**src/rtl/pipe_pkg.sv**
```systemverilog
// Shared types for the pipelined N-input mux: buffer occupancy state and
// the default channel slice width.
package pipe_pkg;

   localparam int CHAN_W = 32;

   // Encoding doubles as the occupancy count.
   typedef enum logic [1:0] {
      EMPTY = 2'd0,
      ONE   = 2'd1,
      TWO   = 2'd2
   } state_t;

endpackage

```
**src/rtl/pipe_skid_buf.sv**
```systemverilog
// Handshake state machine and storage behind the mux: a head register
// plus an optional skid entry.
module pipe_skid_buf
   import pipe_pkg::*;
#(
   parameter int WIDTH = CHAN_W,
   parameter int SKID  = 1
)(
   input  logic             clk,
   input  logic             rst,
   input  logic             flush,
   input  logic             push,
   input  logic [WIDTH-1:0] push_data,
   output logic             space,
   output logic [WIDTH-1:0] out_data,
   output logic             out_valid,
   input  logic             out_ready,
   output state_t           state
);

   // Handshake: a beat moves when valid && ready are both high at a rising
   // edge; push is already qualified by space, drain by out_valid.
   logic [WIDTH-1:0] skid_q;
   logic             drain;

   assign out_valid = (state != EMPTY);
   assign drain     = out_valid && out_ready;
   // With SKID=1, space only looks at state so in_ready never sees out_ready.
   assign space     = (SKID != 0) ? (state != TWO) : ((state == EMPTY) || out_ready);

   always_ff @(posedge clk) begin
      if (rst) begin
         state    <= EMPTY;
         out_data <= '0;
         skid_q   <= '0;
      end else if (flush) begin
         state <= EMPTY;
      end else begin
         case (state)
            EMPTY: begin
               if (push) begin
                  out_data <= push_data;
                  state    <= ONE;
               end
            end
            ONE: begin
               if (push && drain) begin
                  out_data <= push_data;
               end else if (push) begin
                  skid_q <= push_data;
                  state  <= TWO;
               end else if (drain) begin
                  state <= EMPTY;
               end
            end
            TWO: begin
               if (drain) begin
                  out_data <= skid_q;
                  state    <= ONE;
               end
            end
            default: state <= EMPTY;
         endcase
      end
   end

endmodule

```
**src/rtl/pipe_mux_n.sv**
```systemverilog
// N-input registered multiplexer: selects one valid/ready channel and feeds
// it into a skid buffer with flush.
module pipe_mux_n
   import pipe_pkg::*;
#(
   parameter int WIDTH = CHAN_W,
   parameter int N_IN  = 4,
   parameter int SKID  = 1,
   localparam int SEL_W = $clog2(N_IN)
)(
   input  logic                    clk,
   input  logic                    rst,
   input  logic [N_IN*WIDTH-1:0]   in_data,
   input  logic [N_IN-1:0]         in_valid,
   output logic [N_IN-1:0]         in_ready,
   input  logic [SEL_W-1:0]        sel,
   input  logic                    flush,
   output logic [WIDTH-1:0]        out_data,
   output logic                    out_valid,
   input  logic                    out_ready,
   output logic [1:0]              count,
   output logic                    sel_err
);

   logic             space;
   logic             accept;
   logic [WIDTH-1:0] sel_data;
   state_t           state;

   assign sel_err = (int'(sel) >= N_IN);

   // An out-of-range sel matches no channel, so every ready stays low.
   always_comb begin
      sel_data = '0;
      in_ready = '0;
      for (int i = 0; i < N_IN; i++) begin
         if (int'(sel) == i) begin
            sel_data    = in_data[i*WIDTH +: WIDTH];
            in_ready[i] = space && !flush && !rst;
         end
      end
   end

   assign accept = |(in_valid & in_ready);
   assign count  = state;

   pipe_skid_buf #(
      .WIDTH (WIDTH),
      .SKID  (SKID)
   ) u_buf (
      .clk       (clk),
      .rst       (rst),
      .flush     (flush),
      .push      (accept),
      .push_data (sel_data),
      .space     (space),
      .out_data  (out_data),
      .out_valid (out_valid),
      .out_ready (out_ready),
      .state     (state)
   );

endmodule
```
**config.mk**
```make
export PLATFORM = asap7
export DESIGN_NAME = pipe_mux_n
export DESIGN_NICKNAME = d
export VERILOG_FILES = /design/src/rtl/pipe_pkg.sv /design/src/rtl/pipe_skid_buf.sv /design/src/rtl/pipe_mux_n.sv
export SDC_FILE = /design/constraint.sdc
export NUM_CORES = 1
export LEC_CHECK = 0
export ABC_CLOCK_PERIOD_IN_PS = 590
export BUFFER_PORTS_ARGS = -buffer_cell BUFx4_ASAP7_75t_R
export CORE_UTILIZATION = 54
export CORNER = WC
export CTS_CLUSTER_DIAMETER = 10
export DETAILED_ROUTE_END_ITERATION = 12
export GPL_TIMING_DRIVEN = 0
export PLACE_DENSITY = 0.79
export SYNTH_ARGS = -nofsm -noshare
export SYNTH_HDL_FRONTEND = slang
export SYNTH_SLANG_ARGS = --single-unit
```
**constraint.sdc**
```tcl
# times in ps, capacitances in fF
create_clock -name clk -period 590 [get_ports clk]
set_input_delay 59 -clock clk [delete_from_list [all_inputs] [get_ports clk]]
set_output_delay 59 -clock clk [all_outputs]
set_load 1 [all_outputs]
```
==> impl_metrics.csv <==
group,metric,value,unit
run_status,status,"complete, no violations",
power_and_ir_drop,internal-power,0.2091,mW
drt,initialDrtViolationCount,148,
yosys,ys_ff_latch,66,
clocking,cts-resized-gates,0,
worst_setup_path,crit_type,"flop to primary output",
sta,rsz0062_at_grt,"false",
sta,min_period_over_period,92.50,%
power_and_ir_drop,vdd_drop_max,1.480,mV
sta,final.min_clock_period,545.7,ps
yosys,syn_avg_cell_area,0.1124,um2
drt,wl_m4,236,um
worst_setup_path,r2r_cells,7,
clocking,cts_hold_buf,0,
die,fp.dieW,13.89,um
die,fp-row-count,43,
power_and_ir_drop,power_density,2876,mW/mm2
sta,max_slew_margin,59.63,%
drt,vias_per_cell,6.925,
grt,grt_use_total,12.42,%
grt,grt_pass1_wl,3.067,mm
drt,ant_nets,0,
clocking,clk_latency,94,ps
worst_setup_path,worstPathRequired,531,ps
power_and_ir_drop,combPwrFrac,26.9,%
clocking,clk_pin_slew,38,ps
clocking,cts_sinks,66,
drt,dr_wl_m3,941,um
sta,setup_viol,0,
clocking,cts-root-buf,"BUFx4",
placed_design,dp_hpwl,1.658,mm
finish,finalInstanceArea,99.04,um2
worst_setup_path,start_kind,"flop",
yosys,syn-cell-area,76.40,um2
drt,drcViolationCount,0,
die,dieHeight,13.89,um
sta,slew_violations,0,
yosys,syn-num-nets,818,
grt,grt_overflow,0,
placed_design,dp_cells,940,
worst_setup_path,critPathMaxFanout,10,
clocking,cts_inserted_buffers,9,
die,design.portCount,178,
clocking,clockBufferDepth,2,
finish,fin_cells,956,
drt,drt-total-wl,1.963,mm
worst_hold_path,hold_class,"input port to flop",
sta,clock.fmax,1832,MHz
drt,drt_pre_antenna_iters,4,
power_and_ir_drop,p_leak,1340,nW
power_and_ir_drop,p_clk_share,34.6,%
clocking,cts_tree,"built",
yosys,ys_seq_area_share,25.19,%
drt,m2_length,652,um
yosys,synth_cell_types,25,
yosys,synthCells,680,
power_and_ir_drop,p_seq_share,38.4,%
finish,nFillCells,782,
placed_design,place_area,96.67,um2
placed_design,port_buffers,174,
worst_setup_path,end_kind,"primary output",
clocking,postCtsSetupBuffers,0,
die,core,137.3,um2
yosys,ys_warn_count,1,
worst_setup_path,critical_path_arrival,487,ps
power_and_ir_drop,swShare,26.13,%
power_and_ir_drop,power_switching,0.07443,mW
placed_design,gp_congestion,0.5964,
drt,wl_per_cell,2.053,um
die,design.die.area,193.0,um2
finish,finalNetCount,1003,
sta,hold_viol_final,0,
run,maxCapViolCount,0,
worst_hold_path,holdPathStages,3,
finish,drive_above_1_share,45.40,%
grt,grt_max_degree,13,
die,start_util,55.64,%
sta,finClkSkew,6.919,ps
finish,num_antenna_cells,0,
drt,num_vias,6620,
finish,synthToLayoutAreaGrowth,29.64,%
grt,grt_pass1_vias,6478,
sta,final.setup.tns,0,ps
sta,tightest_slew,129.2,ps
clocking,htree_levels,3,
[worst max-delay path, cell delays in order, from the launching register on]
cell and delay [ps]:
DFFHQNx1 108, INVx2 33, AND2x2 54, BUFx2 62, INVx1 45, AND4x1 52
BUFx4 36
[cells in the mapped netlist]
| cell type | instances | area [um2] |
|---|---|---|
| INVx2 | 1 | 0.05832 |
| BUFx12f | 3 | 0.7873 |
| AO21x1 | 1 | 0.08748 |
| OR3x1 | 66 | 5.774 |
| NAND2x1 | 100 | 8.748 |
| NOR2x2 | 1 | 0.1458 |
| AOI21x1 | 32 | 3.732 |
| TIELOx1 | 1 | 0.04374 |
| DFFHQNx1 | 66 | 19.25 |
| BUFx6f | 3 | 0.4374 |
| AOI211x1 | 1 | 0.1750 |
| AND3x1 | 1 | 0.08748 |
| OR2x2 | 34 | 2.974 |
| AND4x1 | 3 | 0.3062 |
| OA21x2 | 4 | 0.4082 |
| NOR3x1 | 2 | 0.3208 |
| BUFx2 | 51 | 3.718 |
| OAI21x1 | 33 | 3.849 |
| INVx1 | 135 | 5.905 |
| OA31x2 | 32 | 6.998 |
| OAI22x1 | 1 | 0.1458 |
| OR5x1 | 33 | 3.849 |
| BUFx3 | 7 | 0.6124 |
| AND2x2 | 2 | 0.1750 |
| OA211x2 | 67 | 7.815 |
[metrics by stage]
step	utilization, %	worst slack [ps]	hold WS (ps)	power (mW)
floorplan	-	165.8	86.04	0.1586
global placement	70.40	127.0	99.85	0.1895
detailed placement	70.40	121.1	100.2	0.1904
CTS	72.14	45.72	24.27	0.2851
global route	72.14	27.66	22.56	0.2917
finish	72.14	44.25	24.70	0.2849
[flip-flops by register name, summed over array words and instances, names as in the netlist]
register	cells
u_buf.out_data	32
u_buf.state	2
u_buf.skid_q	32
[final cells by class]
cell class	instances	area [um2]	area share, %
Multi-Input combinational cell	413	45.59	46.03
Sequential cell	66	19.25	19.43
Timing Repair Buffer	174	17.76	17.93
Inverter	136	5.963	6.021
Buffer	64	5.555	5.609
Tap cell	86	2.508	2.532
Clock buffer	13	2.114	2.135
Clock inverter	3	0.2624	0.2650
Tie cell	1	0.04374	0.04416
[power by group through the flow]
| stage | combinational (mW) | clock, mW | sequential [mW] |
|---|---|---|---|
| final | 0.0767 | 0.0987 | 0.109 |
| after floorplan | 0.0451 | 0 | 0.114 |
| after global routing | 0.0800 | 0.102 | 0.110 |
| after global placement | 0.0758 | 0 | 0.114 |
| after CTS | 0.0767 | 0.0989 | 0.110 |
| after detailed placement | 0.0766 | 0 | 0.114 |
[placed cells by master (no fill, tap or decap), types with 3 or more instances in the layout]
| cell | count |
|---|---|
| AND4x1 | 3 |
| AOI21x1 | 32 |
| BUFx12f | 3 |
| BUFx2 | 51 |
| BUFx3 | 7 |
| BUFx4 | 183 |
| BUFx6f | 3 |
| DFFHQNx1 | 66 |
| INVx1 | 135 |
| NAND2x1 | 100 |
| OA211x2 | 67 |
| OA21x2 | 4 |
| OA31x2 | 32 |
| OAI21x1 | 33 |
| OR2x2 | 34 |
| OR3x1 | 66 |
| OR5x1 | 33 |
[cell families (layout without fill, tap and decap cells)]
family | count (synthesis) | after routing | synth area share [%]
flip-flops | 66 | 66 | 25.19
AND/OR/NAND/NOR | 242 | 242 | 29.29
AO/OA/AOI/OAI | 171 | 171 | 30.38
other | 1 | 1 | 0.05725
buffers and inverters | 200 | 390 | 15.08
[routing by layer]
layer  GRT usage [%]  vias to the layer above  part of all wire [%]
M1                 -                     2657                     -
M4             4.144                      129                    12
M7                 0                        -                     0
M6                 0                        0                     0
M2             25.72                     3384                    33
M3             25.32                      450                    48
M5             5.479                        0                   6.8
[worst paths after layout]
check | endpoint | startpoint | slack, ps
setup reg to reg | u_buf.skid_q[23] | u_buf.state[0] | 106
setup / recovery | in_ready[2] | u_buf.state[1] | 44
hold reg to reg | u_buf.out_data[14] | u_buf.out_data[14] | 100
hold / removal | u_buf.state[0] | flush | 25
Power figures use the tool's default switching activity.
